==> config.mk <==
export PLATFORM = asap7
export DESIGN_NAME = gen_video_pattern
export DESIGN_NICKNAME = d
export VERILOG_FILES = /design/src/rtl/gen_video_pattern.sv
export SDC_FILE = /design/constraint.sdc
export NUM_CORES = 1
export LEC_CHECK = 0
export BUFFER_PORTS_ARGS = -buffer_cell BUFx2_ASAP7_75t_R
export CELL_PAD_IN_SITES_DETAIL_PLACEMENT = 0
export CELL_PAD_IN_SITES_GLOBAL_PLACEMENT = 1
export CORE_MARGIN = 1
export CORE_UTILIZATION = 34
export CORNER = WC
export CTS_BUF_LIST = BUFx2_ASAP7_75t_R
export DETAILED_ROUTE_END_ITERATION = 12
export PLACE_DENSITY_LB_ADDON = 0.1
export SYNTH_ARGS = -nofsm -noshare
export SYNTH_HDL_FRONTEND = slang
export SYNTH_SLANG_ARGS = --single-unit
==> constraint.sdc <==
# times in ps, capacitances in fF
create_clock -name I_clk_pixel -period 1110 [get_ports I_clk_pixel]
set_input_delay 55.5 -clock I_clk_pixel [delete_from_list [all_inputs] [get_ports I_clk_pixel]]
set_output_delay 55.5 -clock I_clk_pixel [all_outputs]
set_load 1 [all_outputs]
==> src/rtl/gen_video_pattern.sv <==
// Test-pattern pixel generator: registered 24-bit RGB for pixel (pixX,pixY).
// Supports rotating solid colour, static and scrolling bars, checkerboard, gradient, border and blanking.
module gen_video_pattern #(
   parameter int                    X_BITWIDTH   = 12,
   parameter int                    Y_BITWIDTH   = 11,
   parameter int                    DWELL_BITS   = 25,
   parameter logic [DWELL_BITS-1:0] DWELL_MAX    = {DWELL_BITS{1'b1}},
   parameter int                    CHECKER_LOG2 = 5,
   parameter logic [23:0]           BORDER_COLOR = 24'h0000ff
) (
   input  logic                  I_clk_pixel,
   input  logic                  I_reset_n,
   input  logic [X_BITWIDTH-1:0] pixX,
   input  logic [Y_BITWIDTH-1:0] pixY,
   input  logic [X_BITWIDTH-1:0] screenWidth,
   input  logic [Y_BITWIDTH-1:0] screenHeight,
   input  logic                  I_frame_start,
   input  logic [2:0]            I_mode,
   input  logic                  I_border_en,
   input  logic                  I_freeze,
   output logic [23:0]           rgb,
   output logic [2:0]            O_mode,
   output logic [2:0]            O_color_idx,
   output logic [7:0]            O_frame_cnt
);

   localparam logic [2:0] MODE_SOLID   = 3'd0;
   localparam logic [2:0] MODE_BARS    = 3'd1;
   localparam logic [2:0] MODE_SCROLL  = 3'd2;
   localparam logic [2:0] MODE_CHECKER = 3'd3;
   localparam logic [2:0] MODE_GRAD    = 3'd4;

   localparam logic [X_BITWIDTH-1:0] X_ONE     = 1;
   localparam logic [Y_BITWIDTH-1:0] Y_ONE     = 1;
   localparam logic [DWELL_BITS-1:0] DWELL_ONE = 1;

   function automatic logic [23:0] palette(input logic [2:0] idx);
      case (idx)
         3'd0:    palette = 24'hff0000;
         3'd1:    palette = 24'h00ff00;
         3'd2:    palette = 24'hffff00;
         3'd3:    palette = 24'h0000ff;
         3'd4:    palette = 24'hff00ff;
         3'd5:    palette = 24'h00ffff;
         3'd6:    palette = 24'hffffff;
         default: palette = 24'hff9900;
      endcase
   endfunction

   logic [DWELL_BITS-1:0] dwell_q;
   logic [2:0]            mode_q;
   logic [2:0]            color_idx_q;
   logic [7:0]            frame_cnt_q;

   logic [2:0]            mode_eff;
   logic [7:0]            frame_next;
   logic [7:0]            frame_eff;
   logic [X_BITWIDTH-1:0] width_m1;
   logic [Y_BITWIDTH-1:0] height_m1;
   logic [X_BITWIDTH+2:0] width_ext;
   logic [2:0]            bar;
   logic                  blank;
   logic                  on_border;
   logic [23:0]           mode_rgb;
   logic [23:0]           rgb_next;

   // A frame-start pixel already uses the newly requested mode and the incremented frame count.
   assign frame_next = frame_cnt_q + 8'd1;
   assign mode_eff   = I_frame_start ? I_mode : mode_q;
   assign frame_eff  = I_frame_start ? frame_next : frame_cnt_q;

   assign width_m1  = screenWidth - X_ONE;
   assign height_m1 = screenHeight - Y_ONE;
   assign width_ext = {3'b000, screenWidth};

   // Threshold k*W/8 built from shifted copies of W selected by the bits of the constant k.
   // NOTE: every variable assigned in always_comb gets a default first, so no latch is inferred.
   always_comb begin
      logic [X_BITWIDTH+2:0] prod;
      logic [X_BITWIDTH-1:0] thr;
      bar = 3'd0;
      for (int k = 1; k < 8; k++) begin
         prod = '0;
         if (k[0]) prod = prod + width_ext;
         if (k[1]) prod = prod + (width_ext << 1);
         if (k[2]) prod = prod + (width_ext << 2);
         thr = prod[X_BITWIDTH+2:3];
         if (thr <= pixX) bar = bar + 3'd1;
      end
   end

   assign blank     = (pixX >= screenWidth) || (pixY >= screenHeight);
   assign on_border = I_border_en &&
                      ((pixX == '0) || (pixX == width_m1) ||
                       (pixY == '0) || (pixY == height_m1));

   always_comb begin
      mode_rgb = 24'h000000;
      case (mode_eff)
         MODE_SOLID:   mode_rgb = palette(color_idx_q);
         MODE_BARS:    mode_rgb = palette(bar);
         MODE_SCROLL:  mode_rgb = palette(bar + color_idx_q);
         MODE_CHECKER: mode_rgb = (pixX[CHECKER_LOG2] ^ pixY[CHECKER_LOG2]) ? 24'hffffff : 24'h000000;
         MODE_GRAD:    mode_rgb = {pixX[7:0], pixY[7:0], frame_eff};
         default:      mode_rgb = 24'h000000;
      endcase
   end

   always_comb begin
      rgb_next = mode_rgb;
      if (blank)
         rgb_next = 24'h000000;
      else if (on_border)
         rgb_next = BORDER_COLOR;
   end

   // NOTE: sequential state uses non-blocking assignments so every register samples pre-edge values.
   always_ff @(posedge I_clk_pixel or negedge I_reset_n) begin
      if (!I_reset_n) begin
         rgb         <= 24'h000000;
         mode_q      <= 3'd0;
         color_idx_q <= 3'd0;
         frame_cnt_q <= 8'd0;
         dwell_q     <= '0;
      end else begin
         rgb <= rgb_next;
         if (I_frame_start) begin
            mode_q      <= I_mode;
            frame_cnt_q <= frame_next;
         end
         // Freeze takes precedence over a terminal-count wrap.
         if (!I_freeze) begin
            if (dwell_q == DWELL_MAX) begin
               dwell_q     <= '0;
               color_idx_q <= color_idx_q + 3'd1;
            end else begin
               dwell_q <= dwell_q + DWELL_ONE;
            end
         end
      end
   end

   assign O_mode      = mode_q;
   assign O_color_idx = color_idx_q;
   assign O_frame_cnt = frame_cnt_q;

endmodule
# ---- After elaboration in Yosys (flattened, before gate mapping)
# Cells that the tools add are included.
dict set report word_totals {
  reg_bits 63
  inputBits 54
  out_inout_bits 38
}
dict set report classes {
  order_cmp 9
  addsub 16
  n_mux 17
  n_reduce_logical 12
  bitwise 2
  n_eq_ne 25
}
# op n
set op_table {}
lappend op_table {{case mux 24 bit (7 select lines)} 3}
lappend op_table {{case mux 24 bit (5 select lines)} 1}
lappend op_table {{2-to-1 mux 24 bit} 3}
lappend op_table {{less-or-equal comparator 12 bit} 4}
lappend op_table {{equality test 3 bit, second input constant} 10}
lappend op_table {{adder 25 x 1 -> 25 bit, second input constant} 1}
lappend op_table {{equality test 25 bit, second input constant} 1}
lappend op_table {{2-to-1 mux 25 bit} 1}
lappend op_table {{equality test 3 x 2 -> 1 bit, second input constant} 8}
lappend op_table {{2-to-1 mux 3 bit} 6}
lappend op_table {{adder 12 x 14 -> 15 bit} 1}
lappend op_table {{adder 13 x 14 -> 15 bit} 1}
lappend op_table {{adder 14 x 14 -> 15 bit} 1}
lappend op_table {{adder 3 x 1 -> 3 bit, second input constant} 5}
lappend op_table {{adder 12 x 13 -> 14 bit} 1}
lappend op_table {{equality test 12 bit} 1}
lappend op_table {{equality test 3 x 1 -> 1 bit, second input constant} 4}
lappend op_table {{>= comparator 12 bit} 1}
lappend op_table {{less-or-equal comparator 10 x 12 -> 1 bit} 1}
lappend op_table {{less-or-equal comparator 11 x 12 -> 1 bit} 1}
lappend op_table {{less-or-equal comparator 9 x 12 -> 1 bit} 1}
lappend op_table {{zero test 12 bit} 1}
lappend op_table {{zero test 3 bit} 4}
lappend op_table {{subtractor 12 x 1 -> 12 bit, second input constant} 1}
lappend op_table {{16 further kinds} 19}

# ---- Longest topological paths before layout
# Gate-level depths: netlist of run 1.
dict set report logic_depth {
  ltp_word 20
  ltp_mapped 25
  ltp_nobuf 21
}

# ---- Worst setup path after synthesis of run 1
# OpenSTA, ideal clock, no wires.
dict set report synth_timing {
  kind {input -> register}
  start {input port screenWidth[3]}
  end {register rgb[7]}
  slack_ps -46.5
  stages 25
  arrival_ps 1114.2
  setup_time_ps 42.4
  path_buffers 6
  path_cell_list {BUFx3 BUFx2 BUFx2 BUFx2 NAND2x1 OA21x2 AO21x1 FAx1 AOI21x1 OR3x1 AO21x1 AO221x1 BUFx2 AOI211x1 OA22x2 AND2x2 XNOR2x2 OR4x1 OA211x2 AO211x2 OA21x2 AOI21x1 AOI21x1 BUFx2 NAND3x1}
}
dict set report synth_via {
  elab_chain_len 20
}
# element line
set synth_lines {}
lappend synth_lines {{from (decl)} 15} ;# input logic [X_BITWIDTH-1:0] screenWidth,
lappend synth_lines {{branches (longest 19 deep; another with adder 12 x 13 -> 14 bit)} --}
lappend synth_lines {{2-to-1 mux 24 bit *} 111} ;# if (blank)
lappend synth_lines {{via rgb_next[7]} 65} ;# logic [23:0] rgb_next;
lappend synth_lines {{to (signal assigned)} 126} ;# rgb <= rgb_next;
lappend synth_lines {{to (decl)} 21} ;# output logic [23:0] rgb,
# Mark *: on every way through the listed nets, which the timed path passes.
# A chain may end at the register's enable or synchronous reset.

# ---- Worst setup path in the final report of run 1
dict set report layout_timing {
  start {register dwell_q[0]}
  end {register color_idx_q[2] (netlist: O_color_idx[2])}
}
dict set report layout_via {
  elab_chain_len 2
}
# element line
set layout_lines {}
lappend layout_lines {{from (decl)} 50} ;# logic [DWELL_BITS-1:0] dwell_q;
lappend layout_lines {{from (signal assigned)} 137} ;# dwell_q <= dwell_q + DWELL_ONE;
lappend layout_lines {{equality test 25 bit} 133} ;# if (dwell_q == DWELL_MAX) begin
lappend layout_lines {{AND reduction 2 bit (no line)} --}
lappend layout_lines {{to (signal assigned)} 135} ;# color_idx_q <= color_idx_q + 3'd1;
lappend layout_lines {{to (decl)} 52} ;# logic [2:0] color_idx_q;
# No other way between the ends.

==> results of run 1 <==
[Yosys cell counts, types with 4 or more instances]
master	n
AND2x2	74
AND3x1	25
AND4x1	25
AO211x2	10
AO21x1	82
AO221x1	9
AO22x1	7
AO31x2	4
AO32x1	9
AOI211x1	9
AOI21x1	26
AOI22x1	7
BUFx2	72
BUFx3	7
DFFASRHQNx1	63
INVx1	98
MAJx2	40
NAND2x1	65
NAND3x1	15
NOR2x1	32
OA211x2	33
OA21x2	65
OA22x2	7
OA31x2	8
OAI21x1	39
OR2x2	26
OR3x1	59
OR4x1	24
OR5x1	5
XNOR2x2	91
XOR2x2	35
[power groups by stage]
| stage | Combinational (mW) | Sequential, mW | Clock [mW] |
|---|---|---|---|
| floorplan | 0.123 | 0.0655 | 0 |
| global placement | 0.147 | 0.0665 | 0 |
| detailed placement | 0.147 | 0.0667 | 0 |
| CTS | 0.148 | 0.0653 | 0.0272 |
| global route | 0.154 | 0.0662 | 0.0290 |
| finish | 0.146 | 0.0653 | 0.0265 |
[flip-flops by register name (all words and copies together) (netlist names)]
signal       flops
O_mode           3
O_frame_cnt      8
dwell_q         25
O_color_idx      3
rgb             24
[critical path: cells and delay by family (launching register included)]
family	cells	cell delay [ps]
XOR/XNOR	1	20
flip-flops	1	119
AND/OR/NAND/NOR	14	883
[metal layers]
metal  track usage  share of wire  vias up  wire length (um)
M6               0              0        0                 0
M2           0.201           0.43     5908              1450
M5          0.0121          0.014        0                49
M4         0.00926          0.038       50               129
M1               -              -     4041                 -
M7               0              0        -                 0
M3           0.184           0.52      331              1760
[path summary, 6_finish.rpt]
kind / startpoint / end / slack [ps]
setup / recovery: dwell_q[0] / O_color_idx[2] / 50
hold / removal: I_freeze / dwell_q[0] / 18
setup reg to reg: dwell_q[0] / O_color_idx[2] / 50
hold reg to reg: dwell_q[1] / dwell_q[1] / 105
max in group asynchronous: I_reset_n / dwell_q[24] / 941
min in group asynchronous: I_reset_n / rgb[2] / 18
[through the flow]
| step | utilization | hold slack [ps] |
|---|---|---|
| floorplan | - | 27.3 |
| global placement | 0.376 | 87.6 |
| detailed placement | 0.376 | 88.8 |
| CTS | 0.380 | 0.544 |
| global route | 0.380 | 9.64 |
| finish | 0.380 | 18.1 |
[placed cells by master, fill, tap and decap left out, types with 24 or more instances in the layout]
cell type,Yosys,routed
OR3x1,59,59
OA211x2,33,33
OAI21x1,39,39
AND2x2,74,74
OR2x2,26,26
MAJx2,40,40
AND4x1,25,25
TIEHIx1,1,63
XNOR2x2,91,91
BUFx2,72,139
NOR2x1,32,32
AO21x1,82,82
XOR2x2,35,35
OR4x1,24,24
OA21x2,65,65
NAND2x1,65,65
DFFASRHQNx1,63,63
AND3x1,25,25
INVx1,98,97
AOI21x1,26,26
[area by class of cell]
| cell class | instances | area, sq um | share of cell area |
|---|---|---|---|
| Timing Repair Buffer | 139 | 10.5 | 0.0718 |
| Clock inverter | 5 | 0.335 | 0.00230 |
| Multi-Input combinational cell | 854 | 99.0 | 0.680 |
| Tap cell | 144 | 4.20 | 0.0288 |
| Tie cell | 63 | 2.76 | 0.0189 |
| Inverter | 98 | 4.30 | 0.0295 |
| Clock buffer | 10 | 0.729 | 0.00500 |
| Sequential cell | 63 | 23.9 | 0.164 |
[cell families (layout without fill, tap and decap cells)]
group           after synthesis  in the layout  share of synthesized area
simple gates                359            359                      0.254
xor+xnor                    127            127                      0.153
fa+ha+maj                    43             43                     0.0440
other cells                   1             63                   0.000329
flops                        63             63                      0.179
compound gates              325            325                      0.292
buf+inv                     177            252                     0.0762
[timing repair]
| item | 4_1_cts | 5_1_grt |
|---|---|---|
| setup buffers | 0 | 0 |
| hold endpoints to repair | 36 | 1 |
| hold buffers | 5 | 1 |
==> run_results.csv, run 1 <==
group,metric,value,unit
cts,clock-sinks,63,
cts,cts_buffers,9,
cells_and_area,diodes,0,
logic_synthesis,syn_avg_cell_area,0.122,sq um
die,initial_core_util,0.347,
die,die_area,475,sq um
sta,slew_viol_final,0,
logic_synthesis,synth_warnings,1,
power,p_clk_frac,0.111,
logic_synthesis,syn_area,133,sq um
logic_synthesis,synth_top_area_frac,0.179,
sta,tns,0,ps
min_path,min_path_cells,3,
sta,setup_ws,50.1,ps
routing,route.detailed.drc,0,
logic_synthesis,synth-seq-area-share,0.179,
die,die_y,21.8,um
cts,cts_max_path_buffers,2,
sta,rsz0062_at_grt,"false",
cts,cts_tree,"built",
logic_synthesis,synth_top_area_cell,"DFFASRHQNx1",
placed_design,dpl_cell_area,144,sq um
logic_synthesis,synthDistinctLibCells,46,
run_status,outcome,"complete, no violations",
cells_and_area,drive_gt1_frac,0.452,
worst_setup_path,crit_slowest_cell,"DFFASRHQNx1",
placed_design,pre_cts_ws,3.73,ps
worst_setup_path,cp-end-kind,"register",
sta,max_freq,943,MHz
worst_setup_path,worstRegToRegCells,15,
power,finalPower,0.238,mW
worst_setup_path,path_cells,"OR3x1, OR3x1, OR3x1, OR3x1, OR3x1, OR3x1, OR2x2, OR3x1, OR3x1, OR3x1, OR3x1, OR3x1, OR3x1, OR3x1, XNOR2x1",
worst_setup_path,worstPathMaxFanout,4,
flow_run,cap_violations,0,
die,fp-row-count,72,
routing,num_vias,10300,
placed_design,dp.cells,1355,
cells_and_area,final-instance-count-excl-fill,1376,
cells_and_area,syn2layout_area_growth,9.45,%
routing,routed_wl,3390,um
cts,cts_resized,0,
routing,drt-pass1-iter-count,4,
global_route,first_global_vias,9467,
routing,drt_iter0_markers,201,
logic_synthesis,async_reset_ff_frac,1.00,
sta,tightest_slew,194,ps
power,p_per_area,1640,nW/um^2
cells_and_area,final_area,146,sq um
cts,cts_root_buffer,"BUFx2",
power,p_seq_frac,0.274,
cells_and_area,fillers,2095,
routing,viasPerCell,7.51,
sta,relSlewSlack,0.395,
cells_and_area,fin_nets,1285,
power,ir_drop,0.552,mV
power,p_sw_frac,0.403,
global_route,grt_usage,0.0846,
sta,finalCritPeriodShare,0.955,
logic_synthesis,synthFlopType,"DFFASRHQNx1",
power,combPwrFrac,0.615,
power,leakage,1440,nW
worst_setup_path,cp_common_cell,"OR3x1",
cts,clk_pin_slew_worst_paths,51,ps
die,io_pins,92,
die,chipWidth,21.8,um
placed_design,hpwl,2710,um
sta,setup_violations,0,
worst_setup_path,required,1173,ps
placed_design,io_buffers,91,
sta,skew,9.23,ps
global_route,grt_max_degree,38,
global_route,grt-ovfl-total,0,
die,core_area,383,sq um
power,p_int,0.141,mW
worst_setup_path,cpPeakStageDelay,119,ps
global_route,grt_first_pass_wirelength,5190,um
worst_setup_path,cp.arrival,1123,ps
cts,clk_latency,95,ps
placed_design,gp_congestion,0.563,
worst_setup_path,critPathKind,"register to register",
cts,cts_max_level,3,
logic_synthesis,syn_inst,1095,
min_path,hp-class,"input pin to register",
sta,hold_viol_final,0,
power,switchingPower,0.0959,mW
logic_synthesis,synth_area_leaders,"DFFASRHQNx1, XNOR2x2, AO21x1",
sta,period_needed,1060,ps
routing,wire_per_inst,2.46,um
worst_setup_path,cp-start-kind,"register",
routing,antenna_left,0,
logic_synthesis,ys_ff_latch,63,
(Power assumes the default switching activity.)
==> run 2, diff against run 1 <==
--- a/config.mk
+++ b/config.mk
@@ -5,7 +5,7 @@
 export SDC_FILE = /design/constraint.sdc
 export NUM_CORES = 1
 export LEC_CHECK = 0
-export BUFFER_PORTS_ARGS = -buffer_cell BUFx2_ASAP7_75t_R
+export BUFFER_PORTS_ARGS = -buffer_cell BUFx4_ASAP7_75t_R
 export CELL_PAD_IN_SITES_DETAIL_PLACEMENT = 0
 export CELL_PAD_IN_SITES_GLOBAL_PLACEMENT = 1
 export CORE_MARGIN = 1
==> run 2 against run 1 <==
  * Register-to-register slack improved by 15 ps
  * Die area unchanged
  * Wire length is 0.21% higher
  * Hold slack lost 1.5 ps
  * Sequential share of layout area shrank 0.23 points
  * Combinational power increased by 3%
  * Sequential power barely moved
  * Setup slack improved by 15 ps
  * Highest routed layer unchanged
==> run_results.csv, run 2 (synthesized netlist as in run 1, its figures left out) <==
group,metric,value,unit
worst_setup_path,cp-start-kind,"register",
die,fp-row-count,72,
sta,rsz0062_at_grt,"false",
die,io_pins,92,
routing,wl_m2,1440,um
die,die_y,21.8,um
sta,tightest_slew,229,ps
routing,drt-pass1-iter-count,4,
sta,finalCritPeriodShare,0.941,
routing,wl_m4,138,um
placed_design,io_buffers,91,
min_path,hp-class,"input pin to asynchronous set/reset pin",
routing,routed_wl,3400,um
cells_and_area,syn2layout_area_growth,11.0,%
cts,clock-sinks,63,
cts,cts_max_path_buffers,2,
routing,drt_iter0_markers,179,
worst_setup_path,cp.arrival,1105,ps
power,p_per_area,1640,nW/um^2
sta,relSlewSlack,0.285,
cells_and_area,fin_nets,1277,
cells_and_area,largest_register,"dwell_q",
sta,setup_ws,65.5,ps
cells_and_area,layout_commonest_cell,"INVx1",
power,leakage,1520,nW
worst_setup_path,cp-end-kind,"register",
cts,cts_tree,"built",
routing,wire_per_inst,2.48,um
global_route,first_global_vias,9603,
cells_and_area,layout_common_cells,"INVx1, XNOR2x2, BUFx4",
worst_setup_path,worstReg2RegStart,"dwell_q[0]",
global_route,grt_usage,0.0843,
placed_design,hpwl,2680,um
global_route,grt_max_degree,64,
worst_setup_path,worstRegToRegCells,15,
worst_setup_path,critPathKind,"register to register",
routing,route.detailed.drc,0,
global_route,grt_first_pass_wirelength,5180,um
sta,max_freq,957,MHz
sta,timing.hold.ws,16.5,ps
routing,num_vias,10400,
worst_setup_path,required,1170,ps
sta,slew_viol_final,0,
power,finalPower,0.242,mW
cts,cts_buffers,9,
sta,period_needed,1044,ps
die,die_area,475,sq um
sta,hold_viol_final,0,
routing,wl_m3,1760,um
global_route,grt-ovfl-total,0,
cells_and_area,diodes,0,
sta,setup_violations,0,
die,core_area,383,sq um
cts,clk_latency,93,ps
cells_and_area,largest_reg_flops,25,
placed_design,gp_congestion,0.573,
placed_design,pre_cts_ws,2.27,ps
cts,cts_root_buffer,"BUFx2",
worst_setup_path,r2r-end,"O_color_idx[2]",
sta,skew,9.31,ps
flow_run,cap_violations,0,
worst_setup_path,worstPathMaxFanout,4,
sta,tns,0,ps
cells_and_area,final_util,0.386,
cts,clk_pin_slew_worst_paths,49,ps
power,ir_drop,0.651,mV
worst_setup_path,reg2reg_slack,66,ps
cells_and_area,fillers,2083,
die,chipWidth,21.8,um
routing,antenna_left,0,
cts,cts_resized,0,
cells_and_area,drive_gt1_frac,0.449,
die,initial_core_util,0.347,
run_status,outcome,"complete, no violations",
routing,viasPerCell,7.57,
cts,cts_max_level,3,
[run 2: per-stage QoR]
stage	instances	cell area, sq um
3_5_place_dp	1351	146
2_1_floorplan	1157	136
3_3_place_gp	1351	146
6_report	1369	148
5_1_grt	1369	148
4_1_cts	1369	148
[run 2: what timing repair did]
action / CTS / global route
hold buffers: 2 / 0
hold endpoints to repair: 9 / 0
setup buffers: 0 / 0
[run 2: worst max path at each step]
stage / from / endpoint / slack, ps / depth (start not counted)
after floorplan: screenWidth[2] / rgb[15] / 0.6 / 24
after global placement: screenWidth[1] / rgb[15] / 8 / 22
after detailed placement: screenWidth[1] / rgb[15] / 2 / 22
after CTS: dwell_q[0] / O_color_idx[2] / 62 / 15
after global routing: dwell_q[0] / O_color_idx[2] / 38 / 15
final: dwell_q[0] / O_color_idx[2] / 66 / 15
[run 2: layout make-up]
type                    instances  area, sq um  area share
multi-input cells             854         99.0       0.670
flip-flops and latches         63         23.9       0.162
repair buffers                131         12.5      0.0844
inverters                      98         4.30      0.0291
well taps                     144         4.20      0.0284
tie cells                      63         2.76      0.0187
clock buffers                  11        0.802     0.00543
clock inverters                 5        0.306     0.00207
[run 2: report_power, final]
part,switching [mW],internal (mW),total [mW],leakage (nW)
sequential,0.00820,0.0569,0.0652,143
combinational,0.0692,0.0799,0.150,1360
clock,0.0178,0.00875,0.0266,14.3
[run 2: layer usage]
metal	track usage	share of wire
M3	0.183	0.52
M2	0.198	0.42
M7	0	0
M5	0.0135	0.018
M4	0.00967	0.041
M6	0	0
[run 2: critical path: stages (launching register included)]
cell,delay [ps]
DFFASRHQNx1,116
OR3x1,70
OR3x1,63
OR3x1,65
OR3x1,61
OR3x1,61
OR3x1,59
OR2x2,47
OR3x1,60
OR3x1,63
OR3x1,65
OR3x1,66
OR3x1,66
OR3x1,65
OR3x1,59
XNOR2x1,20
==> run 3, diff against run 2 <==
--- a/config.mk
+++ b/config.mk
@@ -8,12 +8,13 @@
 export BUFFER_PORTS_ARGS = -buffer_cell BUFx4_ASAP7_75t_R
 export CELL_PAD_IN_SITES_DETAIL_PLACEMENT = 0
 export CELL_PAD_IN_SITES_GLOBAL_PLACEMENT = 1
-export CORE_MARGIN = 1
-export CORE_UTILIZATION = 34
+export CORE_MARGIN = 1.2
+export CORE_UTILIZATION = 44
 export CORNER = WC
 export CTS_BUF_LIST = BUFx2_ASAP7_75t_R
 export DETAILED_ROUTE_END_ITERATION = 12
 export PLACE_DENSITY_LB_ADDON = 0.1
+export REMOVE_ABC_BUFFERS = 1
 export SYNTH_ARGS = -nofsm -noshare
 export SYNTH_HDL_FRONTEND = slang
 export SYNTH_SLANG_ARGS = --single-unit
==> run 3 against run 2 <==
  * Largest power group unchanged
  * Clock skew grew 2.4 ps
  * Combinational power barely moved
  * Non-clock buffer count shrank 3
  * Sequential cell count is the same
  * Maximum frequency decreased by 1.7%
  * Cell count down 1.5%
  * Register-to-register slack lost 18 ps
  * Die area down 17%
  * Highest routed layer unchanged
  * Sequential power hardly changed
  * Critical path depth did not move
==> run_results.csv, run 3 (synthesized netlist as in run 1, its figures left out) <==
group,metric,value,unit
run_status,outcome,"complete, no violations",
sta,slew_viol_final,0,
routing,num_vias,10300,
die,die_y,19.8,um
cells_and_area,final_area,147,sq um
cts,clk_latency,97,ps
sta,tightest_slew,227,ps
worst_setup_path,required,1171,ps
worst_setup_path,worstReg2RegStart,"dwell_q[0]",
global_route,grt_max_degree,64,
global_route,first_global_vias,9351,
cells_and_area,layout_common_cells,"INVx1, XNOR2x2, BUFx4",
cells_and_area,layout_commonest_cell,"INVx1",
cts,cts_max_level,3,
power,ir_drop,0.579,mV
cells_and_area,largest_reg_flops,25,
cts,clock-sinks,63,
min_path,hp-class,"input pin to asynchronous set/reset pin",
cells_and_area,final_util,0.499,
die,initial_core_util,0.451,
worst_setup_path,critPathKind,"register to register",
worst_setup_path,worstRegToRegCells,15,
sta,max_freq,941,MHz
routing,wl_m3,1590,um
worst_setup_path,crit_end,"O_color_idx[2]",
sta,rsz0062_at_grt,"false",
sta,period_needed,1063,ps
worst_setup_path,cp-start-kind,"register",
routing,viasPerCell,7.66,
cells_and_area,fillers,1686,
worst_setup_path,cpPeakStageDelay,117,ps
cts,cts_max_path_buffers,2,
cts,clk_pin_slew_worst_paths,55,ps
worst_setup_path,cp_common_cell,"OR3x1",
placed_design,io_buffers,91,
global_route,grt_usage,0.0936,
routing,drt-pass1-iter-count,4,
routing,routed_wl,3060,um
worst_setup_path,reg2reg_slack,47,ps
worst_setup_path,cp.arrival,1124,ps
cells_and_area,largest_register,"dwell_q",
power,p_per_area,1650,nW/um^2
placed_design,hpwl,2450,um
flow_run,cap_violations,0,
routing,antenna_left,0,
die,core_area,295,sq um
global_route,grt_first_pass_wirelength,4800,um
sta,skew,11.7,ps
die,chipWidth,19.8,um
cts,cts_tree,"built",
worst_setup_path,worstPathMaxFanout,4,
global_route,grt-ovfl-total,0,
power,leakage,1510,nW
sta,finalCritPeriodShare,0.957,
global_route,use_m2,0.218,
routing,wl_m4,185,um
sta,setup_violations,0,
cells_and_area,diodes,0,
placed_design,pre_cts_ws,-3.42,ps
routing,route.detailed.drc,0,
die,die_area,392,sq um
routing,wire_per_inst,2.27,um
cts,cts_root_buffer,"BUFx2",
worst_setup_path,path_cells,"OR3x1, OR3x1, OR3x1, OR3x1, OR3x1, OR3x1, OR2x2, OR3x1, OR3x1, OR3x1, OR3x1, OR3x1, OR3x1, OR3x1, XNOR2x1",
cells_and_area,drive_gt1_frac,0.447,
cts,cts_setup_buffers,0,
cells_and_area,fin_nets,1274,
worst_setup_path,cp-end-kind,"register",
sta,timing.hold.ws,8.68,ps
cts,cts_resized,0,
cells_and_area,syn2layout_area_growth,10.5,%
die,io_pins,92,
worst_setup_path,crit_slowest_cell,"DFFASRHQNx1",
cts,cts_buffers,9,
die,fp-row-count,63,
worst_setup_path,r2r-end,"O_color_idx[2]",
cts,holdBufCountCts,2,
routing,wl_m2,1220,um
sta,tns,0,ps
global_route,use_m3,0.206,
global_route,use_m4,0.0108,
worst_setup_path,cp-startpoint,"dwell_q[0]",
placed_design,dpl_cell_area,146,sq um
routing,drt_iter0_markers,232,
sta,relSlewSlack,0.292,
global_route,grt.busiest_layer,"M2",
sta,setup_ws,47.4,ps
placed_design,gp_congestion,0.594,
sta,hold_viol_final,0,
[run 3: cell count changes in the layout (fill, tap and decap cells not counted)]
| cell | previous run | this run |
|---|---|---|
| BUFx3 | 5 | 2 |
| BUFx2 | 43 | 41 |
| BUFx5 | 1 | 3 |
| INVx2 | 5 | 3 |
| BUFx6f | 2 | 1 |
| INVx1 | 97 | 98 |
| INVx4 | 0 | 1 |
| INVx6 | 0 | 1 |
[run 3: power by group]
group	switching (mW)	internal, mW	leakage (nW)
combinational	0.0683	0.0799	1350
sequential	0.00825	0.0569	143
clock	0.0186	0.00881	16.1
[run 3: per-layer routing]
metal | vias up | share of wire
M7 | - | 0
M6 | 0 | 0
M5 | 0 | 0.022
M4 | 47 | 0.060
M3 | 442 | 0.52
M2 | 5822 | 0.40
M1 | 4020 | -
[run 3: worst min path at each step]
| stage | slack (ps) | endpoint | cells after the start | start |
|---|---|---|---|---|
| floorplan | 27 | O_color_idx[0] | 0 | I_reset_n |
| global placement | 106 | dwell_q[7] | 2 | dwell_q[7] |
| detailed placement | 107 | dwell_q[22] | 2 | dwell_q[22] |
| CTS | 10 | O_frame_cnt[0] | 2 | I_frame_start |
| global route | 6 | O_frame_cnt[0] | 2 | I_frame_start |
| finish | 9 | dwell_q[8] | 2 | I_reset_n |
[run 3: worst max-delay path, delay by kind of cell (launching register included)]
family,cells,cell delay [ps]
xor gates and xnor gates,1,21
DFF,1,117
and+or+nand+nor,14,885
[run 3: stage by stage]
stage / total power [mW] / instances
2_1_floorplan: 0.178 / 1078
3_3_place_gp: 0.216 / 1330
3_5_place_dp: 0.216 / 1330
4_1_cts: 0.244 / 1348
5_1_grt: 0.253 / 1348
6_report: 0.242 / 1348
[run 3: area by class of cell]
type / instances / area (sq um) / share of cell area
Clock buffer: 10 / 0.729 / 0.00496
Tap cell: 126 / 3.67 / 0.0250
Inverter: 98 / 4.29 / 0.0292
Sequential cell: 63 / 23.9 / 0.162
Multi-Input combinational cell: 854 / 99.0 / 0.674
Timing Repair Buffer: 128 / 12.2 / 0.0831
Clock inverter: 6 / 0.452 / 0.00307
Tie cell: 63 / 2.76 / 0.0187
